`config.mk`:
```
export PLATFORM = asap7
export DESIGN_NAME = gshare_branch_predictor
export DESIGN_NICKNAME = d
export VERILOG_FILES = /design/src/rtl/bp_pkg.sv /design/src/rtl/bp_pht.sv /design/src/rtl/gshare_branch_predictor.sv
export SDC_FILE = /design/constraint.sdc
export NUM_CORES = 1
export LEC_CHECK = 0
export BUFFER_PORTS_ARGS = -buffer_cell BUFx2_ASAP7_75t_R
export CAP_MARGIN = 40
export CORE_ASPECT_RATIO = 0.5
export CORE_MARGIN = 1
export CORE_UTILIZATION = 50
export CORNER = TC
export CTS_BUF_LIST = BUFx2_ASAP7_75t_R BUFx4_ASAP7_75t_R BUFx8_ASAP7_75t_R
export CTS_CLUSTER_SIZE = 30
export DETAILED_ROUTE_END_ITERATION = 16
export PLACE_DENSITY_LB_ADDON = 0.08
export SYNTH_ARGS = -nofsm -noshare
export SYNTH_HDL_FRONTEND = slang
export SYNTH_SLANG_ARGS = --single-unit
```
`constraint.sdc`:
```
# times in ps, capacitances in fF
create_clock -name clk -period 620 [get_ports clk]
set_clock_uncertainty 15 [all_clocks]
set_input_delay 31 -clock clk [delete_from_list [all_inputs] [get_ports clk]]
set_output_delay 31 -clock clk [all_outputs]
set_load 2 [all_outputs]
```
`src/rtl/bp_pkg.sv`:
```
// Shared types and helpers for the gshare predictor: FSM states, counter
// arithmetic and the table index function.
package bp_pkg;

  typedef enum logic {INIT, RUN} bp_state_e;

  // Weakly-not-taken: MSB clear, all lower bits set.
  function automatic logic [3:0] ctr_init(input int cb);
    return 4'((1 << (cb - 1)) - 1);
  endfunction

  function automatic logic [3:0] ctr_next(input logic [3:0] ctr, input logic taken, input int cb);
    logic [3:0] mx;
    mx = 4'((1 << cb) - 1);
    if (taken) return (ctr == mx) ? ctr : ctr + 4'd1;
    return (ctr == 4'd0) ? ctr : ctr - 4'd1;
  endfunction

  // Caller truncates to INDEX_BITS; hist arrives zero-extended.
  function automatic logic [31:0] bp_index(input logic [31:0] pc, input logic [31:0] hist,
                                           input logic gshare_en);
    return gshare_en ? (pc ^ hist) : pc;
  endfunction

endpackage

```
`src/rtl/bp_pht.sv`:
```
// Pattern history table: async read for fetch, sync read-modify-write port
// that either loads the init value or applies a saturating step.
module bp_pht
  import bp_pkg::*;
#(
  parameter int INDEX_BITS = 8,
  parameter int CTR_BITS   = 2
) (
  input  logic                  clk,
  input  logic [INDEX_BITS-1:0] i_raddr,
  output logic [CTR_BITS-1:0]   o_rdata,
  input  logic                  i_we,
  input  logic [INDEX_BITS-1:0] i_waddr,
  input  logic                  i_winit,
  input  logic                  i_wtaken
);

  logic [CTR_BITS-1:0] r_mem [2**INDEX_BITS];
  logic [CTR_BITS-1:0] w_wdata;

  assign o_rdata = r_mem[i_raddr];

  always_comb begin
    w_wdata = CTR_BITS'(ctr_next(4'(r_mem[i_waddr]), i_wtaken, CTR_BITS));
    if (i_winit) w_wdata = CTR_BITS'(ctr_init(CTR_BITS));
  end

  // No reset on the array so it can map onto RAM; the INIT sweep fills it.
  always_ff @(posedge clk)
    if (i_we) r_mem[i_waddr] <= w_wdata;

endmodule

```
`src/rtl/gshare_branch_predictor.sv`:
```
// Gshare/bimodal branch predictor: fetch lookup, resolve-stage training,
// speculative GHR with mispredict restore, post-reset table init sweep.
module gshare_branch_predictor
  import bp_pkg::*;
#(
  parameter int PC_WIDTH   = 8,
  parameter int INDEX_BITS = 8,
  parameter int HIST_BITS  = 4,
  parameter int CTR_BITS   = 2,
  parameter int GSHARE_EN  = 1
) (
  input  logic                 clk,
  input  logic                 reset,
  input  logic                 pred_valid,
  input  logic [PC_WIDTH-1:0]  pred_pc,
  output logic                 pred_taken,
  output logic [HIST_BITS-1:0] pred_hist,
  input  logic                 upd_valid,
  input  logic [PC_WIDTH-1:0]  upd_pc,
  input  logic [HIST_BITS-1:0] upd_hist,
  input  logic                 upd_taken,
  input  logic                 upd_mispredict,
  output logic                 ready,
  output logic [15:0]          mispredict_count
);

  localparam logic [INDEX_BITS-1:0] PTR_LAST = '1;
  localparam logic                  GS       = (GSHARE_EN != 0);

  bp_state_e             r_state, w_state_nxt;
  logic [INDEX_BITS-1:0] r_ptr;
  logic [HIST_BITS-1:0]  r_ghr;
  logic [15:0]           r_miss_cnt;
  logic [INDEX_BITS-1:0] w_pred_idx, w_upd_idx, w_waddr;
  logic [CTR_BITS-1:0]   w_pred_ctr;
  logic                  w_run, w_miss, w_we;

  assign w_pred_idx = INDEX_BITS'(bp_index(32'(pred_pc), 32'(r_ghr), GS));
  assign w_upd_idx  = INDEX_BITS'(bp_index(32'(upd_pc), 32'(upd_hist), GS));
  assign w_run      = (r_state == RUN);
  assign w_miss     = w_run & upd_valid & upd_mispredict;
  assign w_we       = !w_run | upd_valid;
  assign w_waddr    = w_run ? w_upd_idx : r_ptr;

  bp_pht #(.INDEX_BITS(INDEX_BITS), .CTR_BITS(CTR_BITS)) u_pht (
    .clk      (clk),
    .i_raddr  (w_pred_idx),
    .o_rdata  (w_pred_ctr),
    .i_we     (w_we),
    .i_waddr  (w_waddr),
    .i_winit  (!w_run),
    .i_wtaken (upd_taken)
  );

  always_comb begin
    w_state_nxt = r_state;
    if (r_state == INIT && r_ptr == PTR_LAST) w_state_nxt = RUN;
  end

  always_ff @(posedge clk or posedge reset) begin
    if (reset) begin
      r_state <= INIT;
      r_ptr   <= '0;
    end else begin
      r_state <= w_state_nxt;
      if (!w_run) r_ptr <= r_ptr + INDEX_BITS'(1);
    end
  end

  // Restore beats the speculative shift; the truncating casts also cover HIST_BITS=1.
  always_ff @(posedge clk or posedge reset) begin
    if (reset)                    r_ghr <= '0;
    else if (w_miss)              r_ghr <= HIST_BITS'({upd_hist, upd_taken});
    else if (w_run && pred_valid) r_ghr <= HIST_BITS'({r_ghr, pred_taken});
  end

  always_ff @(posedge clk or posedge reset) begin
    if (reset)                                 r_miss_cnt <= '0;
    else if (w_miss && r_miss_cnt != 16'hFFFF) r_miss_cnt <= r_miss_cnt + 16'd1;
  end

  assign pred_taken       = w_run & w_pred_ctr[CTR_BITS-1];
  assign pred_hist        = r_ghr;
  assign ready            = w_run;
  assign mispredict_count = r_miss_cnt;

endmodule

```
* Word level (Yosys, flattened, before mapping) *
Memory sizes are Yosys's and may differ from the RTL's.
Cells that the tools add are included.

storage, ports and cells
  flip-flop bits (word level) = 29
  output and inout port bits = 22
  word-level logic and storage cells = 36
  memories kept = 1
  input port bits = 26
  RAM bits = 512

operators by class
  reduce and logical (&&, ||, !) cells = 6
  equal/unequal tests = 3
  add/sub/neg operators = 4
  bitwise gates (word level) = 7
  multiplexer cells = 11

memory list
  name         words  width  read ports  clocked after Yosys merged registers in  wr ports  line          text
  u_pht.r_mem  256    2      2           0                                        1         bp_pht.sv:18  logic [CTR_BITS-1:0] r_mem [2**INDEX_BITS];

operators by type and width
  operator                                           number
  adder 16 x 1 -> 16 bit (second input constant)     1
  != test 16 bit (second input constant)             1
  bitwise XOR 8 x 4 -> 8 bit                         2
  two-way mux 2 bit                                  5
  adder 8 x 1 -> 8 bit (second input constant)       1
  == test 8 bit (second input constant)              1
  two-way mux 4 bit                                  2
  two-way mux 8 bit                                  1
  AND 1 bit                                          3
  logical AND 1 bit                                  3
  two-way mux 1 bit                                  3
  adder 2 x 1 -> 2 bit (second input constant)       1
  == test 2 bit (second input constant)              1
  logical NOT 2 bit                                  1
  nonzero test 2 bit                                 1
  subtractor 2 x 1 -> 2 bit (second input constant)  1
  logical NOT 1 bit                                  1
  inverter 1 bit                                     1
  OR 1 bit                                           1

* Depth between registers and ports, before layout *
Gate-level depths: netlist of run 1.
An unclocked memory read counts as a cell.

  depth in word-level cells = 8
  mapped depth = 17

* Hierarchy *
Synthesis of run 1 repeated with hierarchy kept, for this count alone.

unflattened totals
  cells, all modules = 4,174
  area total of the unflattened synthesis = 502.952 um2

modules (own cells, without submodules)
  module                   area an instance (um2)  instances  cells an instance
  bp_pht                   478.676                 1          4,014
  gshare_branch_predictor  24.276                  1          160

* Worst setup path after synthesis of run 1 *
OpenSTA, ideal clock, no wires.

  path type = register to register
  start point = register r_state, in the netlist ready
  end point = memory u_pht.r_mem[45][1]
  data arrival time = 490.1 ps
  period minus slack after synthesis = 525.6 ps
  setup time = 20.4 ps
  data required time = 584.6 ps
  path buffers = 6
  cell stages (with the launch flop) = 17
  setup slack = 94.4 ps
  path through = DFFASRHQNx1 > BUFx6f > NAND2x2 > OAI21x1 > BUFx6f > BUFx4f > BUFx2 > AO21x1 > AO33x2 > OA33x2 > AO32x1 > AO211x2 > MAJx2 > BUFx12f > BUFx6f > OR3x1 > NAND2x1

on the way
  longest elaborated chain between the ends = 7
  elaborated cells between the ends (all ways) = 15
  those cells by class = 2 x add/sub; 1 x eq/ne; 8 x mux; 1 x bitwise; 2 x reduce/logical; 1 x memory

RTL lines
  what                                                          line                           text
  start, declared                                               gshare_branch_predictor.sv:30  bp_state_e r_state, w_state_nxt;
  start signal, assigned                                        gshare_branch_predictor.sv:65  r_state <= w_state_nxt;
  two-way mux 8 bit                                             gshare_branch_predictor.sv:43  assign w_waddr = w_run ? w_upd_idx : r_ptr;
  memory read (256 x 2 bit)                                     n/a
  adder 2 x 1 -> 2 bit / == test 2 bit (equally long branches)  bp_pkg.sv:15                   if (taken) return (ctr == mx) ? ctr : ctr + 4'd1;
  two-way mux 2 bit (2 in series)                               bp_pkg.sv:15
  two-way mux 2 bit                                             bp_pkg.sv:16                   return (ctr == 4'd0) ? ctr : ctr - 4'd1;
  two-way mux 2 bit                                             bp_pht.sv:25                   if (i_winit) w_wdata = CTR_BITS'(ctr_init(CTR_BITS));
  end, declared                                                 bp_pht.sv:18

Several ways; a longest one is shown, not always the timed one. The select of a mux whose other input is x is not followed.

* Worst setup path after layout of run 1 *
  start point = register r_state, in the netlist ready
  end point = memory u_pht.r_mem[215][1]

Same word-level chain as after synthesis.

==> run summary, run 1 <==
=========================================================================================
WL per Instance                                                                   3.22 um
Overall Global Routing Usage                                                        14.0%
Vias                                                                               34,666
Sequential area share after synthesis                                               35.3%
TritonCTS clock tree                                                                 done
Overall routed net length                                                       12,700 um
Via count of the first global-routing pass                                         29,422
Sequential cell area                                                              160 um2
Routed wl M4                                                                      1660 um
Vertical die dimension                                                            23.3 um
Cell area after synthesis                                                         454 um2
Primary FF master, synth                                                         DFFHQNx1
Cell total after placement                                                          3,771
Highest Clock Rate                                                               1.57 GHz
Pwr dens                                                                      4030 nW/um2
Proportion of register bits with asynchronous set or reset after synthesis          5.36%
Most instantiated cells after synthesis                                      NAND2x1 (709), AO21x1 (604), DFFHQNx1 (512)
CP startpoint kind                                                                   flop
Width of the die                                                                  44.6 um
Area used by multi-input combinational logic                                      263 um2
Status                                                                       complete, but fails checks
Depth of the CTS H-tree                                                                 2
Endpoint required time on the critical path                                        693 ps
Max-cap violations                                                                      0
Worst path cell trace                                                        BUFx6f > NAND2x2 > OA21x2 > BUFx10 > BUFx6f > AO21x1 > OAI22x1 > AO22x1 > OA33x2 > AO33x2 > NOR2x1 > MAJx2 > BUFx12f > NOR3x1 > AO21x1
Minimum clock period after layout                                                  637 ps
Net count reported at finish                                                        3,721
Accumulated negative setup slack                                                  -362 ps
Post-place setup slack                                                            8.35 ps
Antenna Violating Nets Remaining                                                        0
WL M2                                                                             5140 um
Overall overflow remaining after global route                                           0
Cell count after synthesis                                                          3,668
Worst slew margin relative to its limit                                             34.3%
Ratio of cells with drive above 1 in the final layout                               31.9%
Clk sink count                                                                        541
1st-pass router iterations                                                              4
Period utilization                                                                   103%
Routed M3 length                                                                  5560 um
Residual DRC count                                                                      0
Worst-skew pair later-pin latency                                                   97 ps
Share of the synthesized area in the top cell type                                  32.9%
CP peak stage delay                                                                 65 ps
Pin slew with the least headroom to its limit                                      210 ps
LEAKAGE                                                                            508 nW
Placeable core area                                                               896 um2
Post-synth top area cell                                                         DFFHQNx1
Top post-synthesis cells by area                                             DFFHQNx1 (33%), NAND2x1 (14%), AO21x1 (12%)
Arrival @ worst endpoint                                                           710 ps
Wire length of the first global-routing pass                                    17,900 um
Violation count after the first detailed-routing iteration                            933
Worst-case vdd ir drop                                                            1.82 mV
Yosys synthesis warning count                                                           1
Total Die Area                                                                   1040 um2
Cell with the largest stage delay on the worst path                           DFFASRHQNx1
Number of endpoints failing setup at the final stage                                   63
Port Buf Inserts                                                                       47
Number of fill cells                                                                4,751
Layout overhead on the synthesized area                                             5.51%
Count of antenna diodes in the layout                                                   0
Cell Count, Final, Fillers Out                                                      3,937
Classification of the worst setup path                                         reg -> reg
Most instantiated library cell after synthesis                                    NAND2x1
Failing checks                                                               setup timing
Synthesized flop and latch total                                                      541
Rows                                                                                   78
Post-synth cell types                                                                  41
Maximum number of pins on one net before global-route repair                           80
Num ports                                                                              48
Max-slew violations                                                                     0
Endpoint type of the worst setup path                                                flop
Clock-pin slew of the registers on the worst-case setup and hold paths              18 ps
Final hold viol count                                                                   0
Final Total Pwr                                                                 0.00193 W
Maximum fanout along the worst path                                                    43
Average cell area after synthesis                                               0.124 um2
Worst hold slack                                                                  11.0 ps
Final WS setup                                                                   -17.5 ps
Number of buffers inserted during clock tree synthesis                                 60
Half-perimeter wire length after placement                                        7740 um
Maximum buffer depth of the clock tree                                                  3
Clk root buf                                                                        BUFx8
Type of the tightest min-delay check                                          in -> async
Via density                                                                          8.81
Final GP Congestion                                                                 0.588
Unrepaired setup endpoints after global routing                                      true
Effective utilization at floorplan                                                  50.7%
=========================================================================================
==> flip-flops by register name, indices dropped and copies added (netlist names) <==
name and cells:
ready 1, r_ptr 8, pred_hist 4, mispredict_count 16
u_pht.r_mem 512
==> area by class of cell <==
class | count | share of cell area, %
Multi-Input combinational cell | 2687 | 54.8
Sequential cell | 541 | 33.5
Timing Repair Buffer | 255 | 5.93
Clock buffer | 104 | 3.13
Tap cell | 196 | 1.19
Inverter | 121 | 1.11
Tie cell | 29 | 0.265
Clock inverter | 4 | 0.0518
==> critical path: cells and delay by family (launching register included) <==
family | cells | cell delay (ps)
buf+inv | 4 | 125
fa+ha+maj | 1 | 41
flops | 1 | 65
simple gates | 3 | 81
compound gates | 7 | 222
==> timing repair <==
action | in CTS | in global routing
endpoints found under the hold margin | 34 | 0
cloned | 1 | 10
endpoints found under the setup margin | 1 | 432
hold buffers | 27 | 0
resized for setup | 6 | 48
setup buffers | 6 | 16
pin swaps | 4 | 45
==> report_power, final <==
group / total [W] / leakage [nW] / internal (W) / switching [W]
clock network: 0.000827 / 19.7 / 0.000445 / 0.000381
registers: 0.00102 / 114 / 0.00101 / 0.000000192
logic: 0.0000903 / 374 / 0.0000408 / 0.0000491
total: 0.00193 / 508 / 0.00150 / 0.000431
==> path summary, 6_finish.rpt <==
path / slack (ps) / startpoint / end / depth (start not counted)
setup / recovery: -17 / ready / u_pht.r_mem[215][1] / 15
hold / removal: 11 / reset / r_ptr[1] / 7
setup reg to reg: -17 / ready / u_pht.r_mem[215][1] / 15
hold reg to reg: 50 / u_pht.r_mem[240][0] / u_pht.r_mem[240][0] / 2
max in group asynchronous: 506 / reset / mispredict_count[2] / 8
min in group clk: 21 / upd_mispredict / pred_hist[2] / 6
==> placed cells by master, fill, tap and decap left out, types with 11 or more instances in the layout <==
cell type / instances
AND2x2: 350
AND3x1: 41
AO21x1: 603
AO221x1: 40
AO22x1: 32
AO33x2: 28
AOI21x1: 30
BUFx2: 103
BUFx3: 97
BUFx6f: 56
BUFx8: 73
DFFASRHQNx1: 29
DFFHQNx1: 512
INVx1: 120
NAND2x1: 709
NOR2x1: 102
NOR3x1: 67
OA211x2: 129
OA21x2: 262
OA33x2: 13
OAI21x1: 11
OAI22x1: 64
OR3x1: 137
TIEHIx1: 29
XNOR2x2: 18
==> kinds of logic (layout without fill, tap and decap cells) <==
kind of cell | Yosys count | after routing | share of synthesized area, %
compound gates | 1225 | 1225 | 27.8
xor+xnor | 26 | 27 | 0.919
fa+ha+maj | 2 | 2 | 0.0578
buf+inv | 440 | 484 | 7.02
flops | 541 | 541 | 35.3
other cells | 1 | 29 | 0.00964
simple gates | 1433 | 1433 | 28.9
==> layer usage <==
layer / global-route usage [%] / up-vias
M3: 26.1 / 2460
M6: 0 / 0
M4: 4.33 / 268
M5: 2.27 / 2
M1: - / 12577
M2: 35.7 / 19359
M7: 0 / -
==> through the flow <==
stage                     utilization [%]  cell area (um2)
after floorplan                         -              455
after global placement               50.8              455
after detailed placement             50.8              455
after CTS                            52.8              474
after global routing                 53.4              479
final                                53.4              479
No activity file was read; power rests on OpenSTA's default activity.
==> run 2, diff against run 1 <==
==> constraint.sdc (replaced) <==
# times in ps, capacitances in fF
create_clock -name clk -period 571 [get_ports clk]
set_clock_uncertainty 15 [all_clocks]
set_input_delay 28.55 -clock clk [delete_from_list [all_inputs] [get_ports clk]]
set_output_delay 28.55 -clock clk [all_outputs]
set_load 2 [all_outputs]
==> run 2 against run 1 <==
Net effect:
- the run still ends with setup timing unresolved
- final cell count is 3.3% higher
- sequential cell count stayed put
- final area is 4.4% higher
- sequential share of layout area is 1.4 points lower
- worst hold slack better by 2.9 ps
- worst setup slack worse by 26 ps
- critical path depth is 1 higher
- global-route usage is 0.25 points higher
- clock-buffer cell count is 1 higher
- die area stayed put
- first-iteration DRC count is 4.2% lower
- power is 10% higher
- critical endpoint is now u_pht.r_mem[156][1]
- largest power group unchanged
==> run summary, run 2 (synthesized netlist as in run 1, its figures left out) <==
=====================================================================================
Antenna Violating Nets Remaining                                                    0
Origin of the worst min-delay path                                         pred_pc[7]
Period utilization                                                               108%
WL per Instance                                                               3.20 um
Count of antenna diodes in the layout                                               0
Sequential cell area                                                          160 um2
Total Die Area                                                               1040 um2
Number of endpoints failing setup at the final stage                              491
Highest Clock Rate                                                           1.63 GHz
Register with the most flip-flops                                         u_pht.r_mem
Type of the tightest min-delay check                                        in -> reg
Endpoint required time on the critical path                                    639 ps
Classification of the worst setup path                                     reg -> reg
Maximum buffer depth of the clock tree                                              3
Overall Global Routing Usage                                                    14.2%
Port Buf Inserts                                                                   47
Worst-case vdd ir drop                                                        1.98 mV
Final hold viol count                                                               0
Number of flip-flops under the largest register name                              512
Pwr dens                                                                  4250 nW/um2
Overall routed net length                                                   13,000 um
Number of buffers inserted during clock tree synthesis                             60
Endpoint type of the worst setup path                                            flop
Layout overhead on the synthesized area                                         10.2%
Clk sink count                                                                    541
Area used by multi-input combinational logic                                  262 um2
Depth of the most critical reg-to-reg path                                         16
Worst-skew pair later-pin latency                                               99 ps
Clk root buf                                                                    BUFx8
Residual DRC count                                                                  0
Pin slew with the least headroom to its limit                                  214 ps
Depth of the CTS H-tree                                                             2
Final WS setup                                                               -43.0 ps
Net count reported at finish                                                    3,850
Minimum clock period after layout                                              614 ps
Worst setup path startpoint                                                     ready
1st-pass router iterations                                                          4
Vertical die dimension                                                        23.3 um
Status                                                                   complete, but fails checks
Number of fill cells                                                            4,695
Width of the die                                                              44.6 um
Rows                                                                               78
Overall overflow remaining after global route                                       0
Maximum number of pins on one net before global-route repair                       49
Effective utilization at floorplan                                              50.7%
Via count of the first global-routing pass                                     29,995
Wire length of the first global-routing pass                                18,200 um
Most frequent cells in the layout                                        NAND2x1 (708), AO21x1 (602), DFFHQNx1 (512)
CP startpoint kind                                                               flop
Half-perimeter wire length after placement                                    8130 um
Placeable core area                                                           896 um2
Failing checks                                                           setup timing
Clock-pin slew of the registers on the worst-case setup and hold paths          17 ps
Max-cap violations                                                                  0
Vias                                                                           35,403
Num ports                                                                          48
Ratio of cells with drive above 1 in the final layout                           34.3%
Most frequent standard cell in the layout excluding fill and tap cells        NAND2x1
Unrepaired setup endpoints after global routing                                  true
Worst hold path stage count                                                         6
Violation count after the first detailed-routing iteration                        894
LEAKAGE                                                                        563 nW
Maximum fanout along the worst path                                                30
Arrival @ worst endpoint                                                       682 ps
Final GP Congestion                                                             0.598
Max-slew violations                                                                 0
Worst slew margin relative to its limit                                         33.0%
TritonCTS clock tree                                                             done
Critical R2R Launch                                                             ready
Post-place setup slack                                                       -15.8 ps
Via density                                                                      8.70
Worst hold slack                                                              13.9 ps
=====================================================================================
-- run 2: layout make-up --
| type | instances | share of cell area (%) |
|---|---|---|
| clock buffers | 105 | 3.08 |
| tie cells | 29 | 0.254 |
| flip-flops and latches | 541 | 32.1 |
| multi-input cells | 2686 | 52.4 |
| well taps | 196 | 1.14 |
| inverters | 121 | 1.07 |
| repair buffers | 385 | 9.91 |
| clock inverters | 4 | 0.0554 |
-- run 2: final timing paths --
path / endpoint / slack (ps)
max: u_pht.r_mem[156][1] / -43
min: pred_hist[0] / 14
max reg2reg: u_pht.r_mem[156][1] / -43
min reg2reg: mispredict_count[15] / 44
max in group asynchronous: pred_hist[3] / 475
min in group asynchronous: mispredict_count[5] / 24
-- run 2: power by group --
part	switching, W	internal, W	leakage (nW)	total [W]
Combinational	0.0000550	0.0000511	429	0.000107
Sequential	0.000000196	0.00110	114	0.00110
Clock	0.000419	0.000499	20.4	0.000919
Total	0.000475	0.00165	563	0.00213
-- run 2: repair_timing --
item                                   in CTS  in global routing
pin swaps                                   6                 16
setup endpoints to repair                 350                501
gates cloned                               10                 23
resized for setup                          55                 96
hold buffers                               25                  0
setup buffers                              15                 34
endpoints found under the hold margin      35                  0
-- run 2: critical path: stages (launching register included) --
cell and delay (ps):
DFFASRHQNx1 63, BUFx6f 27, AND2x4 21, AOI21x1 12
BUFx10 30, BUFx3 47, AO21x1 27, AO21x1 21
AO33x2 45, OA33x2 43, AND3x4 31, AO211x2 24
MAJx3 45, NOR2x2 21, BUFx12f 28, BUFx8 36
AO21x1 19
-- run 2: layer usage --
layer	track usage (%)	vias to the layer above	part of all wire [%]	wire length [um]
M7	0	-	0	0
M6	0	0	0.015	2
M5	1.77	2	1.6	210
M4	5.02	233	14	1830
M3	27.0	2538	44	5790
M2	35.8	19791	40	5170
M1	-	12839	-	-
-- run 2: through the flow --
stage               instance area (um2)  total power [W]  setup TNS [ps]  cells  utilization (%)
floorplan                           455          0.00121               0   3696                -
global placement                    464          0.00123           -1139   3850             51.8
detailed placement                  465          0.00123           -1967   3851             51.8
CTS                                 487          0.00212           -1526   4010             54.4
global route                        500          0.00217          -14082   4067             55.8
finish                              500          0.00213          -10832   4067             55.8
==> run 3, diff against run 2 <==
--- a/config.mk
+++ b/config.mk
@@ -11,10 +11,12 @@
 export CORE_MARGIN = 1
 export CORE_UTILIZATION = 50
 export CORNER = TC
-export CTS_BUF_LIST = BUFx2_ASAP7_75t_R BUFx4_ASAP7_75t_R BUFx8_ASAP7_75t_R
+export CTS_BUF_LIST = BUFx8_ASAP7_75t_R
 export CTS_CLUSTER_SIZE = 30
 export DETAILED_ROUTE_END_ITERATION = 16
 export PLACE_DENSITY_LB_ADDON = 0.08
 export SYNTH_ARGS = -nofsm -noshare
 export SYNTH_HDL_FRONTEND = slang
+export SYNTH_HIERARCHICAL = 1
+export SYNTH_MINIMUM_KEEP_SIZE = 0
 export SYNTH_SLANG_ARGS = --single-unit
==> run 3 against run 2 <==
Net effect:
- the flow still finishes with violations (setup timing)
- sequential share of layout area shrank 3.3 points
- die area grew 2.1%
- worst setup slack lost 15 ps
- via count grew 6.8%
- utilization grew 4.8 points
- first-iteration DRC count grew 8.6%
- clock-buffer cell count shrank 23
- clock power is essentially flat
- final area grew 11%
- wire length grew 16%
- critical endpoint is now pred_taken
==> run summary, run 3 <==
=====================================================================================
Number of buffers inserted during clock tree synthesis                             59
Net count reported at finish                                                    4,090
Clock-pin slew of the registers on the worst-case setup and hold paths          17 ps
Cell Count, Final, Fillers Out                                                  4,308
Critical R2R Launch                                                             ready
Vias                                                                           37,816
Worst slew margin relative to its limit                                         19.0%
Max-slew violations                                                                 0
Clk root buf                                                                    BUFx8
Cell area after synthesis                                                     464 um2
Width of the die                                                              45.1 um
Via count of the first global-routing pass                                     30,980
Yosys synthesis warning count                                                      33
WL per Instance                                                               3.49 um
Type of the tightest min-delay check                                        in -> reg
Half-perimeter wire length after placement                                    9650 um
Depth of the most critical reg-to-reg path                                         20
Endpoint required time on the critical path                                    527 ps
Residual DRC count                                                                  0
Worst-case vdd ir drop                                                        2.49 mV
Effective utilization at floorplan                                              50.5%
Placeable core area                                                           918 um2
Via density                                                                      8.78
Cell count after synthesis                                                      3,769
Depth of the CTS H-tree                                                             2
Endpoint type of the worst setup path                                     output port
Cell total after placement                                                      4,001
Violation count after the first detailed-routing iteration                        971
Ratio of cells with drive above 1 in the final layout                           43.5%
Average cell area after synthesis                                           0.123 um2
TritonCTS clock tree                                                             done
Number of endpoints failing setup at the final stage                              511
Minimum clock period after layout                                              629 ps
Unrepaired setup endpoints after global routing                                  true
Number of fill cells                                                            4,740
Overall routed net length                                                   15,000 um
Failing checks                                                           setup timing
Final hold viol count                                                               0
Max-cap violations                                                                  0
Antenna Violating Nets Remaining                                                    0
Highest Clock Rate                                                           1.59 GHz
Instance area after placement                                                 479 um2
Overall Global Routing Usage                                                    15.8%
Overall overflow remaining after global route                                       0
Most frequent cells in the layout                                        NAND2x1 (670), DFFHQNx1 (512), INVx1 (357)
Arrival @ worst endpoint                                                       586 ps
Status                                                                   complete, but fails checks
1st-pass router iterations                                                          6
Maximum fanout along the worst path                                                15
Final GP Congestion                                                             0.626
Total Die Area                                                               1060 um2
Num ports                                                                          48
Destination of the worst register-to-register timing path                u_pht/r_mem[223][0]
Final Instance Area                                                           557 um2
Pin slew with the least headroom to its limit                                  259 ps
Critical path destination                                                  pred_taken
Setup slack of the most critical reg-to-reg path                               -55 ps
Maximum number of pins on one net before global-route repair                       55
Layout overhead on the synthesized area                                         20.0%
Port Buf Inserts                                                                   47
Clk sink count                                                                    541
CP startpoint kind                                                               flop
LEAKAGE                                                                        703 nW
Maximum buffer depth of the clock tree                                              3
Count of antenna diodes in the layout                                               0
Vertical die dimension                                                        23.5 um
Classification of the worst setup path                                     reg -> out
Worst setup path startpoint                                              pred_hist[0]
Number of flip-flops under the largest register name                              512
Pwr dens                                                                  3820 nW/um2
Wire length of the first global-routing pass                                20,300 um
Most frequent standard cell in the layout excluding fill and tap cells        NAND2x1
Worst-skew pair later-pin latency                                              100 ps
Rows                                                                               79
Final WS setup                                                               -58.4 ps
Register with the most flip-flops                                         u_pht/r_mem
Period utilization                                                               110%
Accumulated negative setup slack                                           -16,039 ps
=====================================================================================
==> run 3: area by class of cell <==
type / count / area, um2 / area share [%]
Clock buffer: 82 / 14.3 / 2.58
Clock inverter: 25 / 1.40 / 0.251
Inverter: 354 / 15.8 / 2.85
Multi-Input combinational cell: 2533 / 274 / 49.2
Sequential cell: 541 / 160 / 28.8
Tap cell: 198 / 5.77 / 1.04
Tie cell: 29 / 1.27 / 0.228
Timing Repair Buffer: 546 / 83.8 / 15.0
==> run 3: per-layer routing <==
metal / wire [um] / GRT usage (%) / up-vias
M1: - / - / 13390
M7: 0 / 0 / -
M6: 6 / 0 / 0
M2: 5750 / 40.5 / 21089
M3: 6310 / 27.8 / 3101
M5: 224 / 1.73 / 10
M4: 2740 / 7.69 / 226
==> run 3: power by group <==
group          total (W)  switching (W)  internal (W)  leakage (nW)
Clock           0.000921       0.000427      0.000493          20.8
Sequential       0.00110     0.00000118       0.00110           114
Combinational   0.000104      0.0000516     0.0000516           569
Total            0.00213       0.000480       0.00165           703
==> run 3: how the worst min path moves through the flow <==
stage / endpoint / startpoint / slack (ps) / cells past startpoint
after floorplan: pred_hist[1] / upd_hist[0] / 21 / 1
after global placement: u_pht/r_mem[88][1] / u_pht/r_mem[88][1] / 37 / 1
after detailed placement: u_pht/r_mem[138][1] / u_pht/r_mem[138][1] / 37 / 1
after CTS: pred_hist[2] / upd_hist[1] / 1 / 6
after global routing: pred_hist[3] / upd_hist[2] / 5 / 6
final: pred_hist[2] / upd_hist[1] / 10 / 6
==> run 3: worst max-delay path, stage by stage (launching register included) <==
cell and delay [ps]:
DFFASRHQNx1 64, XNOR2x2 38, BUFx6f 23, BUFx12f 24, BUFx12f 28, NAND2x1 9
OA211x2 37, OA21x2 29, OR3x1 29, OA211x2 41, OR3x1 32, AO21x1 21
AND3x1 16, AO21x2 34, AND2x4 26, BUFx6f 16
==> run 3: per-stage QoR <==
| stage | utilization, % | total power [W] | hold WS (ps) | setup slack [ps] |
|---|---|---|---|---|
| 5_1_grt | 60.6 | 0.00217 | 4.60 | -73.1 |
| 4_1_cts | 57.5 | 0.00211 | 1.10 | -54.8 |
| 3_5_place_dp | 52.1 | 0.00122 | 37.3 | -24.7 |
| 3_3_place_gp | 52.1 | 0.00122 | 37.1 | -27.2 |
| 2_1_floorplan | - | 0.00121 | 21.4 | -0.558 |
| 6_report | 60.6 | 0.00213 | 9.79 | -58.4 |
==> run 3: repair_timing <==
action / CTS / global route
endpoints found under the setup margin: 508 / 514
setup buffers: 52 / 64
cloned: 57 / 29
hold endpoints to repair: 38 / 14
resized for setup: 354 / 415
pin swaps: 72 / 191
hold buffers: 25 / 2
